<file path="src/rtl/uart_tx_frame_arbiter.sv">
// uart_tx_frame_arbiter: round-robin arbiter feeding whole frames from NUM_REQ producers into one UART TX FIFO.
// Build macro UART_TX_ARB_CRLF_EN appends 0x0D 0x0A to every frame.
module uart_tx_frame_arbiter #(
    parameter int NUM_REQ = 3,
    parameter int LEN_W   = 5,
    parameter int MAX_LEN = 16
) (
    input  logic                     clk,
    input  logic                     rst,
    input  logic [NUM_REQ-1:0]       i_req,
    input  logic [NUM_REQ*LEN_W-1:0] i_len,
    input  logic [NUM_REQ*8-1:0]     i_byte,
    input  logic                     i_tx_full,
    output logic [NUM_REQ-1:0]       o_gnt,
    output logic [LEN_W-1:0]         o_idx,
    output logic                     o_tx_push,
    output logic [7:0]               o_tx_data,
    output logic                     o_busy,
    output logic                     o_frame_done,
    output logic                     o_overrun
);
    localparam int PW = $clog2(NUM_REQ);

    typedef enum logic [3:0] {IDLE, GRANT, SEND, WAIT, DONE, CR, WCR, LF, WLF} state_t;

`ifdef UART_TX_ARB_CRLF_EN
    localparam state_t TAIL = CR;
`else
    localparam state_t TAIL = DONE;
`endif

    state_t             state_q, state_d;
    logic [NUM_REQ-1:0] pend_q, pend_d, gnt_q, gnt_d, rq_q, rq_d, clr;
    logic [PW-1:0]      ptr_q, ptr_d, win_q, win_d, pick;
    logic [LEN_W-1:0]   len_q, len_d, idx_q, idx_d, len_in;
    logic [7:0]         data_q, data_d, byte_in;
    logic               push_q, push_d, ovr_q;
    int                 j;

    // Winner is the first pending requester at or after ptr, wrapping around.
    always_comb begin
        pick = ptr_q;
        len_in = '0;
        byte_in = '0;
        j = 0;
        for (int i = NUM_REQ - 1; i >= 0; i--) begin
            j = int'(ptr_q) + i;
            j = (j >= NUM_REQ) ? j - NUM_REQ : j;
            pick = pend_q[PW'(j)] ? PW'(j) : pick;
        end
        for (int k = 0; k < NUM_REQ; k++) begin
            len_in = (pick == PW'(k)) ? i_len[k*LEN_W +: LEN_W] : len_in;
            byte_in = (win_q == PW'(k)) ? i_byte[k*8 +: 8] : byte_in;
        end
    end

    always_comb begin
        state_d = state_q;
        win_d = win_q;
        gnt_d = gnt_q;
        len_d = len_q;
        idx_d = idx_q;
        ptr_d = ptr_q;
        data_d = data_q;
        push_d = 1'b0;
        rq_d = rq_q | (i_req & gnt_q);
        clr = '0;
        case (state_q)
            IDLE: state_d = (|pend_q) ? GRANT : IDLE;
            GRANT: begin
                win_d = pick;
                gnt_d = NUM_REQ'(1) << pick;
                len_d = (len_in > LEN_W'(MAX_LEN)) ? LEN_W'(MAX_LEN) : len_in;
                idx_d = '0;
                state_d = (len_d == '0) ? TAIL : SEND;
            end
            SEND: if (!i_tx_full) begin
                push_d = 1'b1;
                data_d = byte_in;
                idx_d = idx_q + 1'b1;
                state_d = WAIT;
            end
            WAIT: state_d = (idx_q == len_q) ? TAIL : SEND;
`ifdef UART_TX_ARB_CRLF_EN
            CR: if (!i_tx_full) begin
                push_d = 1'b1;
                data_d = 8'h0D;
                state_d = WCR;
            end
            WCR: state_d = LF;
            LF: if (!i_tx_full) begin
                push_d = 1'b1;
                data_d = 8'h0A;
                state_d = WLF;
            end
            WLF: state_d = DONE;
`endif
            DONE: begin
                clr = gnt_q;
                gnt_d = '0;
                rq_d = '0;
                ptr_d = (win_q == PW'(NUM_REQ - 1)) ? '0 : win_q + 1'b1;
                state_d = IDLE;
            end
            default: state_d = IDLE;
        endcase
    end

    // A re-request by the owner during its own frame survives the DONE clear.
    assign pend_d = (pend_q & ~(clr & ~rq_q)) | i_req;

    always_ff @(posedge clk or posedge rst) begin
        if (rst) begin
            state_q <= IDLE;
            pend_q <= '0;
            gnt_q <= '0;
            rq_q <= '0;
            ptr_q <= '0;
            win_q <= '0;
            len_q <= '0;
            idx_q <= '0;
            data_q <= '0;
            push_q <= 1'b0;
            ovr_q <= 1'b0;
        end else begin
            state_q <= state_d;
            pend_q <= pend_d;
            gnt_q <= gnt_d;
            rq_q <= rq_d;
            ptr_q <= ptr_d;
            win_q <= win_d;
            len_q <= len_d;
            idx_q <= idx_d;
            data_q <= data_d;
            push_q <= push_d;
            ovr_q <= |(i_req & pend_q & ~gnt_q);
        end
    end

    assign o_gnt = gnt_q;
    assign o_idx = idx_q;
    assign o_tx_push = push_q;
    assign o_tx_data = data_q;
    assign o_busy = (state_q != IDLE);
    assign o_frame_done = (state_q == DONE);
    assign o_overrun = ovr_q;
endmodule

</file>
<file path="config.mk">
export PLATFORM = asap7
export DESIGN_NAME = uart_tx_frame_arbiter
export DESIGN_NICKNAME = d
export VERILOG_FILES = /design/src/rtl/uart_tx_frame_arbiter.sv
export SDC_FILE = /design/constraint.sdc
export NUM_CORES = 1
export LEC_CHECK = 0
export BUFFER_PORTS_ARGS = -buffer_cell BUFx2_ASAP7_75t_R
export CAP_MARGIN = 5
export CORE_ASPECT_RATIO = 1.4
export CORE_MARGIN = 1.2
export CORE_UTILIZATION = 25
export CORNER = BC
export CTS_BUF_LIST = BUFx8_ASAP7_75t_R
export DETAILED_ROUTE_END_ITERATION = 8
export GPL_TIMING_DRIVEN = 1
export SYNTH_ARGS = -nofsm -noshare
export SYNTH_HDL_FRONTEND = slang
export SYNTH_SLANG_ARGS = --single-unit
</file>
<file path="constraint.sdc">
# times in ps, capacitances in fF
create_clock -name clk -period 290 [get_ports clk]
set_input_delay 29 -clock clk [delete_from_list [all_inputs] [get_ports clk]]
set_output_delay 29 -clock clk [all_outputs]
set_load 5 [all_outputs]
</file>
Yosys cells after proc, flatten, opt, wreduce, memory -nomap -nowiden
Cells that the tools add are included.

operators by class
  add/subtract/negate cells = 7
  order comparisons = 7
  equality and inequality tests = 10
  shifts and indexed selects = 1
  mux-type cells = 35
  bitwise logic cells = 11
  reductions and logical operators = 11

operators with widths
  kind                   count
  $mux W5                5
  $mux W8                3
  $pmux W4 S4            1
  $and A3 B3 Y3          5
  $mux W2                7
  $lt A2 B4 Y1 const B   3
  $mux W3                4
  $pmux W5 S2            1
  $mux W1                9
  $not A3 Y3             3
  $eq A4 B2 Y1 const B   2
  $bmux W1 S2            3
  $ge A3 B2 Y1 const B   2
  $or A3 B3 Y3           2
  $pmux W3 S2            1
  $reduce_or A3 Y1       2
  $sub A2 B2 Y2 const B  3
  $add A5 B1 Y5 const B  1
  $eq A5 B5 Y1           1
  $gt A5 B5 Y1 const B   1
  $logic_not A5 Y1       1
  $eq A2 B1 Y1 const B   2
  $eq A2 B2 Y1 const B   2
  $eq A4 B1 Y1 const B   1
  other kinds (14)       17

storage, ports and cells
  register bits = 37
  logic and storage cells = 93

Longest topological paths before layout
Gate-level depths: netlist of run 1.

  depth after elaboration = 18
  depth in mapped cells = 8
  mapped depth without buffers = 7

Least setup slack after synthesis of run 1
OpenSTA, ideal clock, no wires.

  kind = flip-flop to flip-flop
  start point = reg pend_q[1]
  end point = reg state_q[2]
  library setup time = 14.8 ps
  data arrival time = 214.3 ps
  required time = 275.2 ps
  path slack = 60.9 ps
  cell stages (with the launch flop) = 8
  path buffers = 0
  cell sequence = DFFASRHQNx1 INVx5 OA211x2 AO211x2 AO222x2 AOI221x1 AND3x1 AO32x2

between the ends
  word-level cells in the longest chain between the ends = 15
  elaborated cells between the ends (all ways) = 23

RTL lines
  item                                         line  source
  start, declared                              33    logic [NUM_REQ-1:0] pend_q, pend_d, gnt_q, gnt_d, rq_q, rq_d, clr;
  start signal, assigned                       127   pend_q <= pend_d;
  $bmux W1 S2                                  49    pick = pend_q[PW'(j)] ? PW'(j) : pick;
  $mux W1 (implied by the code) (2 in series)  49
  $mux W2 (2 in series)                        49
  $mux W2 *                                    49
  $logic_not A2 Y1                             52    len_in = (pick == PW'(k)) ? i_len[k*LEN_W +: LEN_W] : len_in;
  $mux W5 (2 in series)                        52
  $mux W5 *                                    52
  $gt A5 B5 Y1                                 73    len_d = (len_in > LEN_W'(MAX_LEN)) ? LEN_W'(MAX_LEN) : len_in;
  $mux W5 *                                    73
  $logic_not A5 Y1 *                           75    state_d = (len_d == '0) ? TAIL : SEND;
  $mux W3 *                                    75
  $pmux W4 S4 *                                68    case (state_q)
  end signal, assigned                         126   state_q <= state_d;
  end, declared                                32    state_t state_q, state_d;

Every way passes the cells marked *; elsewhere a longest branch is shown, timed or not. The select of a mux whose other input is x is not followed.
A chain may end at the register's enable or synchronous reset.

Worst setup path in the final report of run 1
Same ends and word-level chain as after synthesis.

==> flow_metrics.env, run 1 <==
export IMPL_p_leak_nw=19.38
export IMPL_synth_simple_gate_area_share_pct=14.76
export IMPL_critPathLaunchType="flop"
export IMPL_setup_ws_ps=44.43
export IMPL_port_buffers=64
export IMPL_final_area_sq_um=40.90
export IMPL_cts_resized=0
export IMPL_placed_cell_area_sq_um=39.80
export IMPL_multiInputGateArea_sq_um=15.24
export IMPL_chipHeight_microns=15.75
export IMPL_drive_gt1_share_pct=37.89
export IMPL_cts_setup_buffers=0
export IMPL_clk_pin_slew_ps=13
export IMPL_die_w_microns=11.93
export IMPL_synth_compound_area_share_pct=29.61
export IMPL_status="finished clean"
export IMPL_finClkSkew_ps=2.038
export IMPL_ios=65
export IMPL_avgSynthCellArea_sq_um=0.1401
export IMPL_root_buffer="BUFx8"
export IMPL_synthToLayoutAreaGrowth_pct=28.55
export IMPL_cts_max_level=2
export IMPL_drtIter0Drc=68
export IMPL_yosys_area_share_adder_pct=0
export IMPL_finalSetupViolCount=0
export IMPL_required_ps=312
export IMPL_hold_class="in -> reg"
export IMPL_wl_per_cell_microns=1.828
export IMPL_synth_seq_cells=36
export IMPL_period_share_pct=84.68
export IMPL_grt_pass1_wl_microns=1195
export IMPL_synthTopCellsByArea="DFFASRHQNx1 43%, AO21x1 7.1%, INVx1 4.8%"
export IMPL_grtUsageTotal_pct=5.051
export IMPL_timing_setup_tns_ps=0
export IMPL_ys_types=32
export IMPL_grt_max_degree=21
export IMPL_yosysTopAreaCell="DFFASRHQNx1"
export IMPL_slew_viol_final=0
export IMPL_clk_latency_ps=37
export IMPL_hpwl_microns=617.1
export IMPL_worstPathMaxFanout=7
export IMPL_route_vias_total=2508
export IMPL_worst_pin_slew_ps=127.9
export IMPL_fillers=622
export IMPL_cts_tree="built"
export IMPL_power_mw=1.079
export IMPL_drc=0
export IMPL_rsz0062_at_grt="no"
export IMPL_grt_pass1_vias=2420
export IMPL_synth_top_area_share_pct=42.90
export IMPL_rows=48
export IMPL_p_per_area_nw_per_um2=26370
export IMPL_routed_wl_microns=764
export IMPL_end_kind="flop"
export IMPL_cts_buffers=5
export IMPL_antenna_cells=0
export IMPL_worst_path_max_delay_cell="DFFASRHQNx1"
export IMPL_ctsLongestPathBuffers=2
export IMPL_crit_top_cell="AO21x1"
export IMPL_arrival_ps=268
export IMPL_first_pass_iters=4
export IMPL_synthesis_area_sq_um=31.81
export IMPL_crit_type="reg -> reg"
export IMPL_start_util_pct=25.98
export IMPL_via_per_inst=6.000
export IMPL_m2_length_microns=257
export IMPL_routed_top_layer="M5"
export IMPL_finalHoldViolations=0
export IMPL_final_nets=366
export IMPL_post_place_ws_ps=50.52
export IMPL_max_vdd_ir_drop_mv=4.671
export IMPL_cpPeakStageDelay_ps=64
export IMPL_yosys_warnings=1
export IMPL_layout_min_cycle_time_ps=245.6
export IMPL_core_area_sq_um=122.5
export IMPL_ctsHoldBuffers=0
export IMPL_wl_m3_microns=381
export IMPL_place_congestion=0.5441
export IMPL_m4_length_microns=77
export IMPL_final_antenna_net_count=0
export IMPL_clock_sinks=36
export IMPL_seq_area_sq_um=13.65
export IMPL_grt_overflow=0
export IMPL_synth_xor_area_share_pct=3.529
export IMPL_max_freq_mhz=4072
export IMPL_yosysSeqAreaShare_pct=42.90
export IMPL_synth_comb_area_leader="compound AO/OA/AOI/OAI gates"
export IMPL_die_area_sq_um=187.9
export IMPL_maxSlewHeadroom_pct=60.04
export IMPL_syn_inst=227
export IMPL_maxCapViolCount=0
export IMPL_crit_chain="AND2x2 > AO21x1 > AO32x1 > AO21x1 > AOI22x1 > AND3x1 > AO32x2"
==> synth_stat cells (all sizes together) <==
| library cell | n |
|---|---|
| AND2 | 17 |
| AND3 | 11 |
| AND4 | 2 |
| AO21 | 26 |
| AO211 | 2 |
| AO22 | 4 |
| AO221 | 10 |
| AO222 | 1 |
| AO32 | 4 |
| AO33 | 1 |
| AOI21 | 1 |
| AOI22 | 3 |
| AOI221 | 4 |
| BUF | 13 |
| DFFASRHQN | 36 |
| INV | 38 |
| NAND2 | 4 |
| NOR2 | 3 |
| OA21 | 13 |
| OA211 | 2 |
| OAI21 | 7 |
| OAI22 | 1 |
| OR2 | 2 |
| OR3 | 12 |
| OR4 | 2 |
| TIEHI | 1 |
| XNOR2 | 7 |
==> layout make-up <==
| cell class | count | share of cell area (%) |
|---|---|---|
| multi-input combinational | 139 | 37.25 |
| sequential | 36 | 33.37 |
| timing repair buffer | 65 | 11.62 |
| tap | 96 | 6.845 |
| inverter | 38 | 4.385 |
| tie | 36 | 3.850 |
| clock buffer | 5 | 2.139 |
| clock inverter | 3 | 0.5348 |
==> path summary, 6_finish.rpt <==
kind	to	startpoint	cells after the start	slack, ps
min	pend_q[2]$_DFF_PP0_	i_req[2]	2	5
max in group asynchronous	o_idx[1]$_DFFE_PP0P_	rst	3	199
max reg2reg	state_q[2]$_DFFE_PP0P_	pend_q[1]$_DFF_PP0_	7	44
min reg2reg	len_q[0]$_DFFE_PP0P_	len_q[0]$_DFFE_PP0P_	1	40
min in group asynchronous	o_overrun$_DFF_PP0_	rst	2	22
max	state_q[2]$_DFFE_PP0P_	pend_q[1]$_DFF_PP0_	7	44
==> routing by layer <==
| layer | vias to the layer above | GRT usage [%] |
|---|---|---|
| M7 | - | 0 |
| M6 | 0 | 0 |
| M5 | 0 | 2.250 |
| M4 | 44 | 1.892 |
| M3 | 165 | 10.29 |
| M2 | 1355 | 10.19 |
| M1 | 944 | - |
==> report_power, final <==
group / switching (mW) / internal (mW) / total, mW
clock network: 0.0727 / 0.0830 / 0.156
registers: 0.0811 / 0.283 / 0.364
logic: 0.287 / 0.271 / 0.559
total: 0.441 / 0.637 / 1.08
==> metrics by stage <==
| stage | std cells | utilization, % | hold WS (ps) |
|---|---|---|---|
| floorplan | 262 | - | 30.31 |
| global placement | 410 | 32.50 | 39.66 |
| detailed placement | 410 | 32.50 | 39.71 |
| CTS | 418 | 33.39 | 4.681 |
| global route | 418 | 33.39 | 4.431 |
| finish | 418 | 33.39 | 5.029 |
==> registers in the layout, summed over array words and instances, names as in the netlist <==
| signal | count |
|---|---|
| ptr_q | 2 |
| o_tx_data | 8 |
| o_gnt | 3 |
| state_q | 3 |
| len_q | 5 |
| o_overrun | 1 |
| pend_q | 3 |
| rq_q | 3 |
| o_idx | 5 |
| win_q | 2 |
| o_tx_push | 1 |
==> cell usage in the layout, fill, tap and decap left out <==
cell type / n
AND2x2: 17
AND3x1: 11
AND4x1: 2
AO211x2: 2
AO21x1: 26
AO221x1: 10
AO222x2: 1
AO22x1: 4
AO32x1: 3
AO32x2: 1
AO33x2: 1
AOI21x1: 1
AOI221x1: 4
AOI22x1: 3
BUFx2: 64
BUFx3: 1
BUFx8: 5
DFFASRHQNx1: 36
INVx1: 35
INVx2: 1
INVx3: 2
INVx4: 2
INVx5: 1
NAND2x1: 4
NOR2x1: 3
OA211x2: 2
OA21x2: 13
OAI21x1: 7
OAI22x1: 1
OR2x2: 2
OR3x1: 12
OR4x1: 2
TIEHIx1: 36
XNOR2x2: 7
==> critical path, delay by kind of cell (launching register included) <==
kind	cells	cell delay (ps)
and+or+nand+nor	2	52
AOI/OAI and AO/OA	5	114
DFF	1	64
==> kinds of logic after synthesis <==
kind of cell    after synthesis
flops                        36
compound gates               79
xor+xnor                      7
simple gates                 53
buf+inv                      51
other cells                   1
No activity file was read; power rests on OpenSTA's default activity.
==> inputs of run 2 (changes only) <==
--- a/config.mk
+++ b/config.mk
@@ -5,6 +5,7 @@
 export SDC_FILE = /design/constraint.sdc
 export NUM_CORES = 1
 export LEC_CHECK = 0
+export ABC_AREA = 1
 export BUFFER_PORTS_ARGS = -buffer_cell BUFx2_ASAP7_75t_R
 export CAP_MARGIN = 5
 export CORE_ASPECT_RATIO = 1.4
==> constraint.sdc (replaced) <==
# times in ps, capacitances in fF
create_clock -name clk -period 240 [get_ports clk]
set_input_delay 24 -clock clk [delete_from_list [all_inputs] [get_ports clk]]
set_output_delay 24 -clock clk [all_outputs]
set_load 5 [all_outputs]
==> run 2 against run 1 <==
  * The run now ends with setup timing unresolved
  * Count of clock-buffer cells in the layout up 1
  * Power is 81% higher
  * Critical path depth is 6 higher
  * Combinational power grew 140%
  * Clock power rose by 24%
  * First-iteration DRC count shrank 7.4%
  * Global-route usage decreased by 0.27 points
  * Utilization is 2.7 points higher
  * Largest power group unchanged
  * Hold slack worse by 4.6 ps
==> flow_metrics.env, run 2 <==
export IMPL_die_area_sq_um=207.5
export IMPL_cts_buffers=5
export IMPL_synthToLayoutAreaGrowth_pct=39.23
export IMPL_worst_path_max_delay_cell="DFFASRHQNx1"
export IMPL_multiInputGateArea_sq_um=19.19
export IMPL_crit_type="reg -> reg"
export IMPL_grt_overflow=0
export IMPL_max_freq_mhz=4019
export IMPL_layout_min_cycle_time_ps=248.8
export IMPL_hold_start="i_req[0]"
export IMPL_p_leak_nw=26.74
export IMPL_clock_sinks=36
export IMPL_placed_cell_area_sq_um=47.84
export IMPL_maxSlewHeadroom_pct=73.24
export IMPL_drive_gt1_share_pct=38.60
export IMPL_grtUsageTotal_pct=4.782
export IMPL_crit_chain="BUFx6f > INVx6 > AND3x2 > NOR3x1 > AOI21x1 > BUFx6f > NOR2x2 > NAND2x1 > NAND3x1 > INVx2 > NAND2x2 > BUFx6f > OAI22x1"
export IMPL_cts_max_level=2
export IMPL_wl_per_cell_microns=1.613
export IMPL_ctsLongestPathBuffers=2
export IMPL_final_util_pct=36.11
export IMPL_rsz0062_at_grt="yes"
export IMPL_required_ps=262
export IMPL_slew_viol_final=0
export IMPL_via_per_inst=5.405
export IMPL_yosys_warnings=1
export IMPL_drtIter0Drc=63
export IMPL_synthTopCellsByCount="48 x INVx1, 36 x DFFASRHQNx1, 22 x AND3x1"
export IMPL_status="finished, violations left"
export IMPL_failed_checks="setup timing"
export IMPL_ctsHoldBuffers=0
export IMPL_period_share_pct=103.7
export IMPL_setup_ws_ps=-8.818
export IMPL_synthFlopType="DFFASRHQNx1"
export IMPL_chipHeight_microns=16.57
export IMPL_final_area_sq_um=49.94
export IMPL_die_w_microns=12.52
export IMPL_instances_no_fill=501
export IMPL_final_antenna_net_count=0
export IMPL_r2r_start="ptr_q[1]$_DFFE_PP0P_"
export IMPL_crit_family="simple AND/OR/NAND/NOR gates"
export IMPL_critPathBufInv=5
export IMPL_placed_cells=488
export IMPL_cts_tree="built"
export IMPL_finalSetupViolCount=7
export IMPL_grt_pass1_vias=2625
export IMPL_arrival_ps=271
export IMPL_critPathLaunchType="flop"
export IMPL_hpwl_microns=652.3
export IMPL_seq_area_sq_um=13.65
export IMPL_max_vdd_ir_drop_mv=8.344
export IMPL_worst_pin_slew_ps=85.64
export IMPL_clk_pin_slew_ps=12
export IMPL_final_common_cell="BUFx2"
export IMPL_finalHoldViolations=0
export IMPL_rows=51
export IMPL_final_nets=443
export IMPL_end_kind="flop"
export IMPL_ios=65
export IMPL_antenna_cells=0
export IMPL_synth_top_area_share_pct=38.05
export IMPL_async_flop_share_pct=100.0
export IMPL_finClkSkew_ps=2.280
export IMPL_routed_wl_microns=808
export IMPL_place_congestion=0.5157
export IMPL_core_area_sq_um=138.3
export IMPL_yosysTopAreaCell="DFFASRHQNx1"
export IMPL_root_buffer="BUFx8"
export IMPL_cpPeakStageDelay_ps=43
export IMPL_yosysSeqAreaShare_pct=38.05
export IMPL_yosysMostFrequentCell="INVx1"
export IMPL_drc=0
export IMPL_synth_seq_cells=36
export IMPL_synthTopCellsByArea="DFFASRHQNx1 38%, NAND3x1 7.2%, INVx1 5.9%"
export IMPL_start_util_pct=25.93
export IMPL_clk_latency_ps=37
export IMPL_hold_ws_ps=0.4162
export IMPL_grt_max_degree=37
export IMPL_port_buffers=64
export IMPL_largest_reg_flops=8
export IMPL_synthesis_area_sq_um=35.87
export IMPL_startpoint="ptr_q[1]$_DFFE_PP0P_"
export IMPL_route_vias_total=2708
export IMPL_fillers=662
export IMPL_final_cell_mix="64 x BUFx2, 48 x INVx1, 36 x DFFASRHQNx1, 36 x TIEHIx1, 29 x BUFx3"
export IMPL_p_per_area_nw_per_um2=39030
export IMPL_worstPathMaxFanout=7
export IMPL_maxCapViolCount=0
export IMPL_grt_pass1_wl_microns=1272
export IMPL_first_pass_iters=2
export IMPL_avgSynthCellArea_sq_um=0.1374
export IMPL_crit_top_cell="BUFx6f"
export IMPL_hold_class="in -> reg"
export IMPL_ys_types=35
export IMPL_syn_inst=261
[run 2: changes by cell type in the layout (fill, tap and decap cells not counted), moves of 11 or more]
cell / delta
NOR2x1: +13
AO21x1: -12
AND3x1: +11
INVx1: +13
BUFx3: +28
NAND3x1: +15
AND2x2: -12
BUFx6f: +11
[run 2: final timing paths]
kind / end / slack, ps / cells past startpoint
hold reg to reg: len_q[2]$_DFFE_PP0P_ / 42 / 1
min in group asynchronous: o_tx_data[3]$_DFFE_PP0P_ / 14 / 3
setup reg to reg: len_q[2]$_DFFE_PP0P_ / -9 / 13
setup / recovery: len_q[2]$_DFFE_PP0P_ / -9 / 13
hold / removal: pend_q[0]$_DFF_PP0_ / 0.4 / 3
max in group asynchronous: o_gnt[0]$_DFFE_PP0P_ / 206 / 3
[run 2: final cells by class]
class	count	area share, %
Multi-Input combinational cell	161	38.42
Sequential cell	36	27.33
Timing Repair Buffer	104	17.64
Tap cell	102	5.956
Inverter	54	5.226
Tie cell	36	3.153
Clock buffer	6	2.102
Clock inverter	2	0.1752
[run 2: logic make-up (layout without fill, tap and decap cells)]
family | Yosys count | in the layout | synth area share (%)
simple gates | 87 | 87 | 28.09
flops | 36 | 36 | 38.05
xor+xnor | 3 | 3 | 1.423
compound gates | 71 | 71 | 22.52
buf+inv | 63 | 166 | 9.797
other cells | 1 | 36 | 0.1220
[run 2: layer usage]
layer,vias to the layer above,part of all wire (%),wire (microns),track usage (%)
M5,0,3.2,26,1.910
M4,21,9.4,76,1.646
M6,0,0,0,0
M7,-,0,0,0
M2,1475,37,296,9.873
M1,1097,-,-,-
M3,115,50,408,9.823
[run 2: report_power, final]
| part | switching [mW] | total [mW] | internal (mW) |
|---|---|---|---|
| sequential | 0.0620 | 0.400 | 0.338 |
| combinational | 0.757 | 1.35 | 0.597 |
| clock | 0.0792 | 0.194 | 0.115 |
[run 2: worst min-delay path, delay by kind of cell]
kind            cells  cell delay [ps]
buf+inv             2               19
compound gates      1                6
[run 2: through the flow]
stage               power (mW)  setup WS, ps  setup TNS [ps]
finish                   1.949        -8.818          -54.88
global route             2.027        -16.42          -106.9
CTS                      1.948        -9.415          -45.00
detailed placement       1.722        -8.680          -32.88
global placement         1.712        -6.090          -20.78
floorplan                1.371        -8.659          -55.08
[run 2: repair_timing]
action | CTS | global route
endpoints found under the setup margin | 7 | 7
pin swaps | 12 | 8
setup buffers | 4 | 1
gates resized for setup | 4 | 5
